===== src/rtl/serdes_pkg.sv =====
// Shared constants for the serial deserializer: comma character, default width, FSM states.
package serdes_pkg;
  localparam int         BITS_DEFAULT = 8;
  localparam logic [7:0] COMMA        = 8'hBC;

  typedef enum logic {
    SEARCH = 1'b0,
    LOCKED = 1'b1
  } state_e;
endpackage


===== src/rtl/deser_shift_reg.sv =====
// Serial-to-parallel shifter, MSB first; shifted_o is the word including the bit on data_i this cycle.
module deser_shift_reg #(
  parameter int BITS = 8
) (
  input  logic            clk,
  input  logic            reset_L,
  input  logic            data_i,
  output logic [BITS-1:0] shifted_o
);
  // The oldest bit falls off on the next shift and is never consumed, so only BITS-1 bits are stored.
  logic [BITS-2:0] sr_q;

  assign shifted_o = {sr_q, data_i};

  always_ff @(posedge clk or negedge reset_L) begin
    if (!reset_L) begin
      sr_q <= '0;
    end else begin
      sr_q <= shifted_o[BITS-2:0];
    end
  end
endmodule


===== src/rtl/deserializador.sv =====
// Comma-aligned deserializer: locks on K-type 8'hBC, then emits one word every BITS bits.
module deserializador
  import serdes_pkg::*;
#(
  parameter int BITS = BITS_DEFAULT
) (
  input  logic            clk,
  input  logic            reset_L,
  input  logic            data,
  input  logic            DK,
  output logic            out_DK,
  output logic [BITS-1:0] out
);
  localparam int CW = (BITS > 1) ? $clog2(BITS) : 1;
  localparam logic [CW-1:0] LAST = CW'(BITS - 1);

  state_e          state_q;
  logic [CW-1:0]   cnt_q;
  logic [BITS-1:0] out_q;
  logic            out_dk_q;
  logic [BITS-1:0] shifted;
  logic            comma_hit;

  deser_shift_reg #(.BITS(BITS)) u_shift (
    .clk      (clk),
    .reset_L  (reset_L),
    .data_i   (data),
    .shifted_o(shifted)
  );

  assign comma_hit = DK && (shifted == BITS'(COMMA));
  assign out       = out_q;
  assign out_DK    = out_dk_q;

  always_ff @(posedge clk or negedge reset_L) begin
    if (!reset_L) begin
      state_q  <= SEARCH;
      cnt_q    <= '0;
      out_q    <= '0;
      out_dk_q <= 1'b0;
    end else begin
      case (state_q)
        SEARCH: begin
          if (comma_hit) begin
            state_q  <= LOCKED;
            cnt_q    <= '0;
            out_q    <= BITS'(COMMA);
            out_dk_q <= 1'b1;
          end
        end
        LOCKED: begin
          // Word boundary wins over a comma match: a comma landing here is just a normal K word.
          if (cnt_q == LAST) begin
            cnt_q    <= '0;
            out_q    <= shifted;
            out_dk_q <= DK;
          end else if (comma_hit) begin
            cnt_q    <= '0;
            out_q    <= BITS'(COMMA);
            out_dk_q <= 1'b1;
          end else begin
            cnt_q <= cnt_q + CW'(1);
          end
        end
        default: state_q <= SEARCH;
      endcase
    end
  end
endmodule


===== config.mk =====
export PLATFORM = ihp-sg13g2
export DESIGN_NAME = deserializador
export DESIGN_NICKNAME = d
export VERILOG_FILES = /design/src/rtl/serdes_pkg.sv /design/src/rtl/deser_shift_reg.sv /design/src/rtl/deserializador.sv
export SDC_FILE = /design/constraint.sdc
export NUM_CORES = 1
export LEC_CHECK = 0
export BUFFER_PORTS_ARGS = -buffer_cell sg13g2_buf_2
export CORE_AREA = 30 30 93 96
export CTS_BUF_LIST = sg13g2_buf_4 sg13g2_buf_8
export DETAILED_ROUTE_END_ITERATION = 7
export DIE_AREA = 0 0 123 126
export MAX_ROUTING_LAYER = Metal4
export PLACE_DENSITY = 0.59
export SYNTH_ARGS = -nofsm -noshare
export SYNTH_HDL_FRONTEND = slang
export SYNTH_HIERARCHICAL = 1
export SYNTH_SLANG_ARGS = --single-unit

===== constraint.sdc =====
create_clock -name clk -period 1.4 [get_ports clk]
set_clock_uncertainty 0.2 [all_clocks]
set_input_delay 0.14 -clock clk [delete_from_list [all_inputs] [get_ports clk]]
set_output_delay 0.14 -clock clk [all_outputs]
set_load 0.01 [all_outputs]

==> results.toml, run 1 <==
[floorplan]
floorplan.die.height_um = 126
std_cell_core_area_mm2 = 0.00401
std_cell_rows = 17
fp.dieW_um = 123
floorplan.tapcells = 0
num_io_pins = 13
initial_cell_density_of_the_core = 0.365
dieArea_mm2 = 0.0155

[cts]
cts_setup_buffers = 0
clk-insertion-delay-late_ns = 0.19
post_cts_hold_buffer_count = 2
clock_sinks = 20
cts_tree = "built"
clock_root_buffer = "sg13g2_buf_4"
max-clock-path-buffers = 2
clock_buffer_count_from_cts = 5
post_cts_resize_count = 0
cts-htree-levels = 2
worst_setup_hold_path_clk_slew_ns = 0.04

[power_and_ir_drop]
cellLeakagePower_nw = 155
cellPowerDensity_mw_per_mm2 = 958
max-vdd-ir-drop_mv = 4.40

[detailed_routing]
vias_per_std_cell = 6.31
drt_iter0_markers = 21
num_vias = 524
totalWireLength_um = 2340
post-route-drc-count = 0
detail-route-antenna-nets = 0
drt_pre_antenna_iters = 4
routed_wire_length_per_instance_um = 28.2

[layout]
final-instance-count-excl-fill = 83
flow.area_growth_from_synthesis_pct = 15.5
nets = 89
drive_gt1_frac = 0.253
post-route-cell-area_mm2 = 0.00169
num_antenna_cells = 0
fillerInstances = 240

[worst_setup_path]
worstPathCellList = "nand2b_1 > nor4_2 > buf_2 > a21o_1"
crit_path_max_fanout = 8
setup.worst_path.class = "reg2reg"
worst_path_max_delay_cell = "sg13g2_nor4_2"
worst_path_largest_cell_delay_ns = 0.28
path_buf_inv = 1
required_ns = 1.27
startpoint_type = "flip-flop"
end_kind = "flip-flop"
arrival_ns = 1.08
cpLargestDelayFamily = "simple AND/OR/NAND/NOR gates"

[place]
placed_cells = 76
port_buffers = 12
dp_hpwl_um = 1730
placed_cell_area_mm2 = 0.00159
globalplace.congestion = 0.607
place_worst_setup_slack_ns = 0.197

[timing]
hold_violations = 0
pins_over_their_fanout_limit = 0
relSlewSlack = 0.890
drv_slew = 0
period_needed_ns = 1.21
grt_setup_unrepaired = "false"
tns_ns = 0
fmaxAchievable_ghz = 0.825
period_share = 0.866
setup_slack_ns = 0.188
worstMarginPinSlew_ns = 0.277
setup-violations-final = 0

[global_routing]
grt_start_max_net_pins = 9
total_gr_overflow = 0
first_pass_grt_wire_length_um = 3640
antenna_violations_before_repair = 0
grt_pass1_vias = 584
grtUsageTotal = 0.0314

[logic_synthesis]
syn-mean-instance-area_um2 = 24.0
synth_warnings = 4
sequential_cell_area_fraction_in_the_yosys_report = 0.669
mappedNetlistArea_mm2 = 0.00146
synth_fp_nets = 65
ys_seq_elements = 20
netlist_instances = 61
synthDistinctLibCells = 20

[min_path]
worst_hold_path_type = "reg2reg"

[flow_run]
maxCapViolations = 0

[outcome]
run_status = "completed"
[flip-flops by register name, indices dropped and copies added, names as in the netlist]
register and count:
state_q 1, out 8, u_shift/sr_q 7, out_DK 1, cnt_q 3
[cell type report]
class                           count  area [um^2]  area share
Clock buffer                        5         72.6      0.0429
Inverter                            3         16.3     0.00966
Multi-Input combinational cell     34          428       0.253
Sequential cell                    20          980       0.579
Timing Repair Buffer               21          194       0.115
[placed cells by master, fill, tap and decap left out, drive strengths merged]
cell / synthesis / final
a21o: 7 / 7
dlygate4sd3: 0 / 2
xnor2: 1 / 1
a21oi: 3 / 3
dfrbpq: 20 / 20
buf: 4 / 24
nor2: 3 / 3
nand3: 1 / 1
inv: 3 / 3
nor4: 1 / 1
xor2: 2 / 2
and2: 1 / 1
nand4: 1 / 1
a221oi: 3 / 3
nand2: 3 / 3
nand2b: 1 / 1
or2: 1 / 1
mux2: 6 / 6
[where the power goes]
part	switching [mW]	total, mW	internal (mW)
logic	0.124	0.305	0.181
registers	0.0653	1.06	0.999
clock network	0.119	0.251	0.131
total	0.309	1.62	1.31
[Yosys cell counts (all sizes together)]
cell / number / area share
nor4: 1 / 0.015
nand2: 3 / 0.015
buf: 4 / 0.027
a221oi: 3 / 0.030
nand3: 1 / 0.0062
or2: 1 / 0.0062
xnor2: 1 / 0.0099
a21oi: 3 / 0.019
and2: 1 / 0.0062
a21o: 7 / 0.061
nor2: 3 / 0.015
inv: 3 / 0.011
nand2b: 1 / 0.0062
nand4: 1 / 0.0074
mux2: 6 / 0.077
dfrbpq: 20 / 0.67
xor2: 2 / 0.020
[cell families (layout without fill, tap and decap cells)]
logic type             after synthesis  after routing  synth area share
AO/OA/AOI/OAI                       13             13             0.109
buffers and inverters                7             29            0.0384
flip-flops                          20             20             0.669
AND/OR/NAND/NOR                     12             12            0.0768
XOR/XNOR                             3              3            0.0297
multiplexers                         6              6            0.0768
[final timing paths]
path,start,end,slack [ns],depth (start not counted)
min,u_shift/sr_q[4],u_shift/sr_q[5],0.01,0
max,u_shift/sr_q[5],out[4],0.19,4
min in group asynchronous,reset_L,cnt_q[0],0.36,2
max reg2reg,u_shift/sr_q[5],out[4],0.19,4
min reg2reg,u_shift/sr_q[4],u_shift/sr_q[5],0.01,0
max in group asynchronous,reset_L,u_shift/sr_q[0],0.36,3
[metrics by stage]
stage               hold WS, ns  total power [mW]   util
finish                   0.0149              1.62  0.422
global route             0.0206              1.70  0.422
CTS                      0.0156              1.64  0.422
detailed placement       0.0110              1.38  0.395
global placement         0.0137              1.39  0.395
floorplan               -0.0278              1.24      -
[metal layers]
layer / GRT usage / routed length [um] / vias to the layer above
Metal5: - / 0 / -
Metal4: 0 / 5 / 0
Metal3: 0.0410 / 1210 / 2
Metal2: 0.0502 / 1130 / 249
Metal1: - / - / 273
(Power assumes the default switching activity.)
==> run 2: changes to the inputs <==
- PLACE_DENSITY: 0.59 -> 0.68
==> run 2 against run 1 <==
  * Via count shrank 1.9%
  * Fmax down 8.9%
  * Flip-flop and latch count is the same
  * Die area did not move
  * Utilization up 0.14 points
==> results.toml, run 2 (synthesized netlist as in run 1, its figures left out) <==
[timing]
tns_ns = 0
drv_slew = 0
period_share = 0.950
fmaxAchievable_ghz = 0.752
grt_setup_unrepaired = "false"
hold_violations = 0
period_needed_ns = 1.33
pins_over_their_fanout_limit = 0
fin_worst_hold_slack_ns = 0.0252
relSlewSlack = 0.906
worstMarginPinSlew_ns = 0.236
setup-violations-final = 0

[power_and_ir_drop]
p_sw_frac = 0.188
seq_power_share = 0.659
cellLeakagePower_nw = 154
cell_internal_power_mw = 1.31
fraction_of_power_consumed_by_the_clock_network = 0.152
power.combinational.fraction = 0.188
power.net_switching_uw = 304
cellPowerDensity_mw_per_mm2 = 953
max-vdd-ir-drop_mv = 4.34

[cts]
post_cts_resize_count = 0
clock_sinks = 20
clk-insertion-delay-late_ns = 0.18
max-clock-path-buffers = 2
worst_setup_hold_path_clk_slew_ns = 0.04
clock_root_buffer = "sg13g2_buf_4"
cts_tree = "built"
clock_buffer_count_from_cts = 5
cts-htree-levels = 2

[worst_setup_path]
crit-reg2reg-capture = "out[4]"
arrival_ns = 1.20
startpoint_type = "input port"
worstPathCellList = "dlygate4sd3_1 > buf_2 > or2_1 > nor4_2 > buf_1 > a21o_1"
regToRegStartpoint = "state_q"
worstRegToRegCells = 5
reg2reg_slack_ns = 0.18
required_ns = 1.27
end_kind = "flip-flop"
cpLargestDelayFamily = "buffers and inverters"
worst_path_max_delay_cell = "sg13g2_dlygate4sd3_1"
crit_path_max_fanout = 6
path_buf_inv = 3
worst_path_largest_cell_delay_ns = 0.36
cp.depth = 6
setup.worst_path.class = "in2reg"

[min_path]
worst_hold_path.num_cells = 0
min_from = "u_shift/sr_q[2]"
worst_hold_path_type = "reg2reg"
worst_hold_path.endpoint = "u_shift/sr_q[3]"

[detailed_routing]
dr_wl_metal4_um = 35
num_vias = 514
wl_metal2_um = 1230
drt_iter0_markers = 44
wl_metal3_um = 1040
totalWireLength_um = 2310
post-route-drc-count = 0
routed_wire_length_per_instance_um = 27.8
drt_pre_antenna_iters = 3
detail-route-antenna-nets = 0
vias_per_std_cell = 6.19

[floorplan]
num_io_pins = 13
initial_cell_density_of_the_core = 0.365
fp.dieW_um = 123
floorplan.tapcells = 0
std_cell_rows = 17
std_cell_core_area_mm2 = 0.00401
floorplan.die.height_um = 126
dieArea_mm2 = 0.0155

[flow_run]
maxCapViolations = 0

[global_routing]
grt_start_max_net_pins = 9
total_gr_overflow = 0
grtUsageTotal = 0.0322
grt_pass1_vias = 567
antenna_violations_before_repair = 0
first_pass_grt_wire_length_um = 3700

[layout]
final_common_cell = "sg13g2_dfrbpq_1"
drive_gt1_frac = 0.253
num_antenna_cells = 0
flow.area_growth_from_synthesis_pct = 15.9
flip_flop_count_of_the_largest_register_all_copies_and_words_added = 8
mostFrequentLayoutCells = "sg13g2_dfrbpq_1 (20), sg13g2_buf_2 (12), sg13g2_a21o_1 (7)"
nets = 89
fin_util = 0.423

[place]
globalplace.congestion = 0.588
port_buffers = 12
dp_hpwl_um = 1760

[outcome]
run_status = "completed"
-- run 2: per-stage QoR --
step,power (mW),setup slack [ns],area [um^2],std cells
CTS,1.64,0.0424,1700,83
detailed placement,1.39,0.183,1590,76
finish,1.62,0.0703,1700,83
floorplan,1.24,0.295,1460,61
global placement,1.38,0.227,1590,76
global route,1.69,0.00557,1700,83
-- run 2: final cells by class --
type | count | area (um^2)
fillers | 241 | 2310
flip-flops and latches | 20 | 980
multi-input cells | 34 | 428
repair buffers | 21 | 200
clock buffers | 5 | 72.6
inverters | 3 | 16.3
-- run 2: metal layers --
layer / track usage / part of all wire / up-vias
Metal3: 0.0353 / 0.45 / 8
Metal4: 0 / 0.015 / 0
Metal2: 0.0604 / 0.53 / 231
Metal5: - / 0 / -
Metal1: - / - / 275
-- run 2: worst max-delay path by stage --
stage | start | endpoint | slack (ns)
after global routing | data | out[2] | 0.006
final | data | out[2] | 0.07
after global placement | cnt_q[0] | out[4] | 0.23
after CTS | data | out[2] | 0.04
after detailed placement | cnt_q[0] | out[4] | 0.18
after floorplan | cnt_q[0] | out[2] | 0.29
-- run 2: power by group through the flow --
stage	logic [mW]	registers, mW	clock network [mW]
after floorplan	0.150	1.09	0
after global placement	0.308	1.07	0
after detailed placement	0.311	1.08	0
after CTS	0.316	1.07	0.253
after global routing	0.339	1.08	0.270
final	0.304	1.07	0.246
-- run 2: timing repair --
action,4_1_cts,5_1_grt
endpoints found under the setup margin,0,3
hold endpoints to repair,8,0
setup buffers,0,0
hold buffers,2,0
==> run 3: changes to the inputs <==
- ABC_AREA: unset -> 1
- PLACE_DENSITY: 0.68 -> 0.7
- RECOVER_POWER: unset -> 100
==> run 3 against run 2 <==
  * Global-route usage is essentially flat
  * Total power shrank 1.5%
  * First-iteration DRC count shrank 70%
  * Utilization grew 1.1 points
  * Register-to-register slack gained 0.12 ns
  * Combinational power grew 5%
  * Critical endpoint is now cnt_q[1]
==> results.toml, run 3 <==
[outcome]
run_status = "completed"

[detailed_routing]
post-route-drc-count = 0
wl_metal2_um = 1190
dr_wl_metal4_um = 5
routed_wire_length_per_instance_um = 23.0
drt_iter0_markers = 13
num_vias = 558
totalWireLength_um = 2370
wl_metal3_um = 1180
vias_per_std_cell = 5.42
drt_pre_antenna_iters = 4
detail-route-antenna-nets = 0

[power_and_ir_drop]
max-vdd-ir-drop_mv = 3.00
cellPowerDensity_mw_per_mm2 = 914
cellLeakagePower_nw = 149

[layout]
final-instance-count-excl-fill = 103
nets = 109
final_common_cell = "sg13g2_dfrbpq_1"
flip_flop_count_of_the_largest_register_all_copies_and_words_added = 8
mostFrequentLayoutCells = "sg13g2_dfrbpq_1 (20), sg13g2_buf_1 (16), sg13g2_nand2_1 (12)"
flow.area_growth_from_synthesis_pct = 12.1
drive_gt1_frac = 0.184
num_antenna_cells = 0
fillerInstances = 249

[cts]
clock_buffer_count_from_cts = 5
post_cts_resize_count = 0
clock_root_buffer = "sg13g2_buf_4"
post_cts_hold_buffer_count = 3
clock_sinks = 20
cts-htree-levels = 2
cts_setup_buffers = 0
worst_setup_hold_path_clk_slew_ns = 0.04
clk-insertion-delay-late_ns = 0.19
max-clock-path-buffers = 2
cts_tree = "built"

[place]
dp_hpwl_um = 1830
port_buffers = 12
place_worst_setup_slack_ns = 0.313
placed_cells = 95
globalplace.congestion = 0.597

[floorplan]
dieArea_mm2 = 0.0155
std_cell_rows = 17
std_cell_core_area_mm2 = 0.00401
initial_cell_density_of_the_core = 0.387
fp.dieW_um = 123
num_io_pins = 13
floorplan.tapcells = 0
floorplan.die.height_um = 126

[logic_synthesis]
syn-mean-instance-area_um2 = 18.9
synth_fp_nets = 86
ys_seq_elements = 20
mappedNetlistArea_mm2 = 0.00155
synthMostInstantiatedCell = "sg13g2_dfrbpq_1"
sequential_cell_area_fraction_in_the_yosys_report = 0.631
synth_top_cell_area_share = 0.631
synthDistinctLibCells = 19
netlist.top_cell.by_area = "sg13g2_dfrbpq_1"
synth_ff_type = "sg13g2_dfrbpq_1"
netlist_instances = 82
synth_area_leaders = "sg13g2_dfrbpq_1 (63%), sg13g2_nor2b_2 (5.7%), sg13g2_nand2_1 (5.1%)"
synth_warnings = 4
synth_common_cells = "sg13g2_dfrbpq_1 (20), sg13g2_nand2_1 (11), sg13g2_inv_1 (8), sg13g2_nor2b_2 (7)"

[worst_setup_path]
regToRegStartpoint = "state_q"
arrival_ns = 1.09
required_ns = 1.27
worstRegToRegCells = 5
end_kind = "flip-flop"
setup.worst_path.start = "data"
crit_path_max_fanout = 7
startpoint_type = "input port"
setup.worst_path.class = "in2reg"

[timing]
fin_worst_hold_slack_ns = 0.0250
period_share = 0.866
pins_over_their_fanout_limit = 0
setup-violations-final = 0
setup_slack_ns = 0.188
worstMarginPinSlew_ns = 0.305
hold_violations = 0
tns_ns = 0
drv_slew = 0
grt_setup_unrepaired = "false"
period_needed_ns = 1.21
fmaxAchievable_ghz = 0.825
relSlewSlack = 0.878

[global_routing]
total_gr_overflow = 0
first_pass_grt_wire_length_um = 3890
grtUsageTotal = 0.0324
antenna_violations_before_repair = 0
grt_start_max_net_pins = 9
grt_pass1_vias = 636

[min_path]
worst_hold_path_type = "reg2reg"
worst_hold_path.num_cells = 0
min_from = "u_shift/sr_q[3]"

[flow_run]
maxCapViolations = 0
[run 3: cell types whose count changed after synthesis, sizes merged, moves of 6 or more]
cell	delta
nand2	+12
a21o	-7
nor3	+7
nor2b	+10
mux2	-6
inv	+7
[run 3: cell type report]
type	count	area [um^2]	share of cell area
Sequential cell	20	980	0.563
Multi-Input combinational cell	48	454	0.260
Timing Repair Buffer	20	174	0.100
Clock buffer	5	72.6	0.0417
Inverter	10	61.7	0.0354
[run 3: critical path, cell delays in order]
cell and delay (ns):
sg13g2_dlygate4sd3_1 0.36, sg13g2_buf_1 0.09, sg13g2_inv_2 0.03, sg13g2_nand2_1 0.04, sg13g2_nor2_1 0.06, sg13g2_nand3_1 0.09
sg13g2_buf_1 0.15, sg13g2_inv_1 0.08, sg13g2_nor2_1 0.04
[run 3: power by group]
part / internal (mW) / switching [mW]
registers: 0.969 / 0.0534
clock network: 0.131 / 0.119
logic: 0.165 / 0.154
[run 3: metrics by stage]
| stage | total power [mW] | util | cell area, um^2 |
|---|---|---|---|
| floorplan | 1.25 | - | 1550 |
| global placement | 1.38 | 0.410 | 1650 |
| detailed placement | 1.39 | 0.410 | 1650 |
| CTS | 1.65 | 0.441 | 1770 |
| global route | 1.68 | 0.434 | 1740 |
| finish | 1.59 | 0.434 | 1740 |
[run 3: cells by family (layout without fill, tap and decap cells)]
group / count (synthesis) / in the layout / share of synthesized area
AOI/OAI and AO/OA: 6 / 6 / 0.0350
buffers and inverters: 14 / 35 / 0.0748
DFF: 20 / 20 / 0.631
xor gates and xnor gates: 2 / 2 / 0.0187
and+or+nand+nor: 40 / 40 / 0.241
[run 3: metal layers]
layer,vias to the layer above,part of all wire,global-route usage
Metal5,-,0,-
Metal4,0,0.0021,0
Metal3,2,0.50,0.0437
Metal2,244,0.50,0.0499
Metal1,312,-,-
[run 3: worst paths after layout]
path                                    to  slack (ns)
min in group asynchronous  u_shift/sr_q[3]        0.45
max in group asynchronous         cnt_q[0]        0.29
max reg2reg                         out[3]        0.30
max                               cnt_q[1]        0.19
min reg2reg                u_shift/sr_q[4]        0.03
min                        u_shift/sr_q[4]        0.03
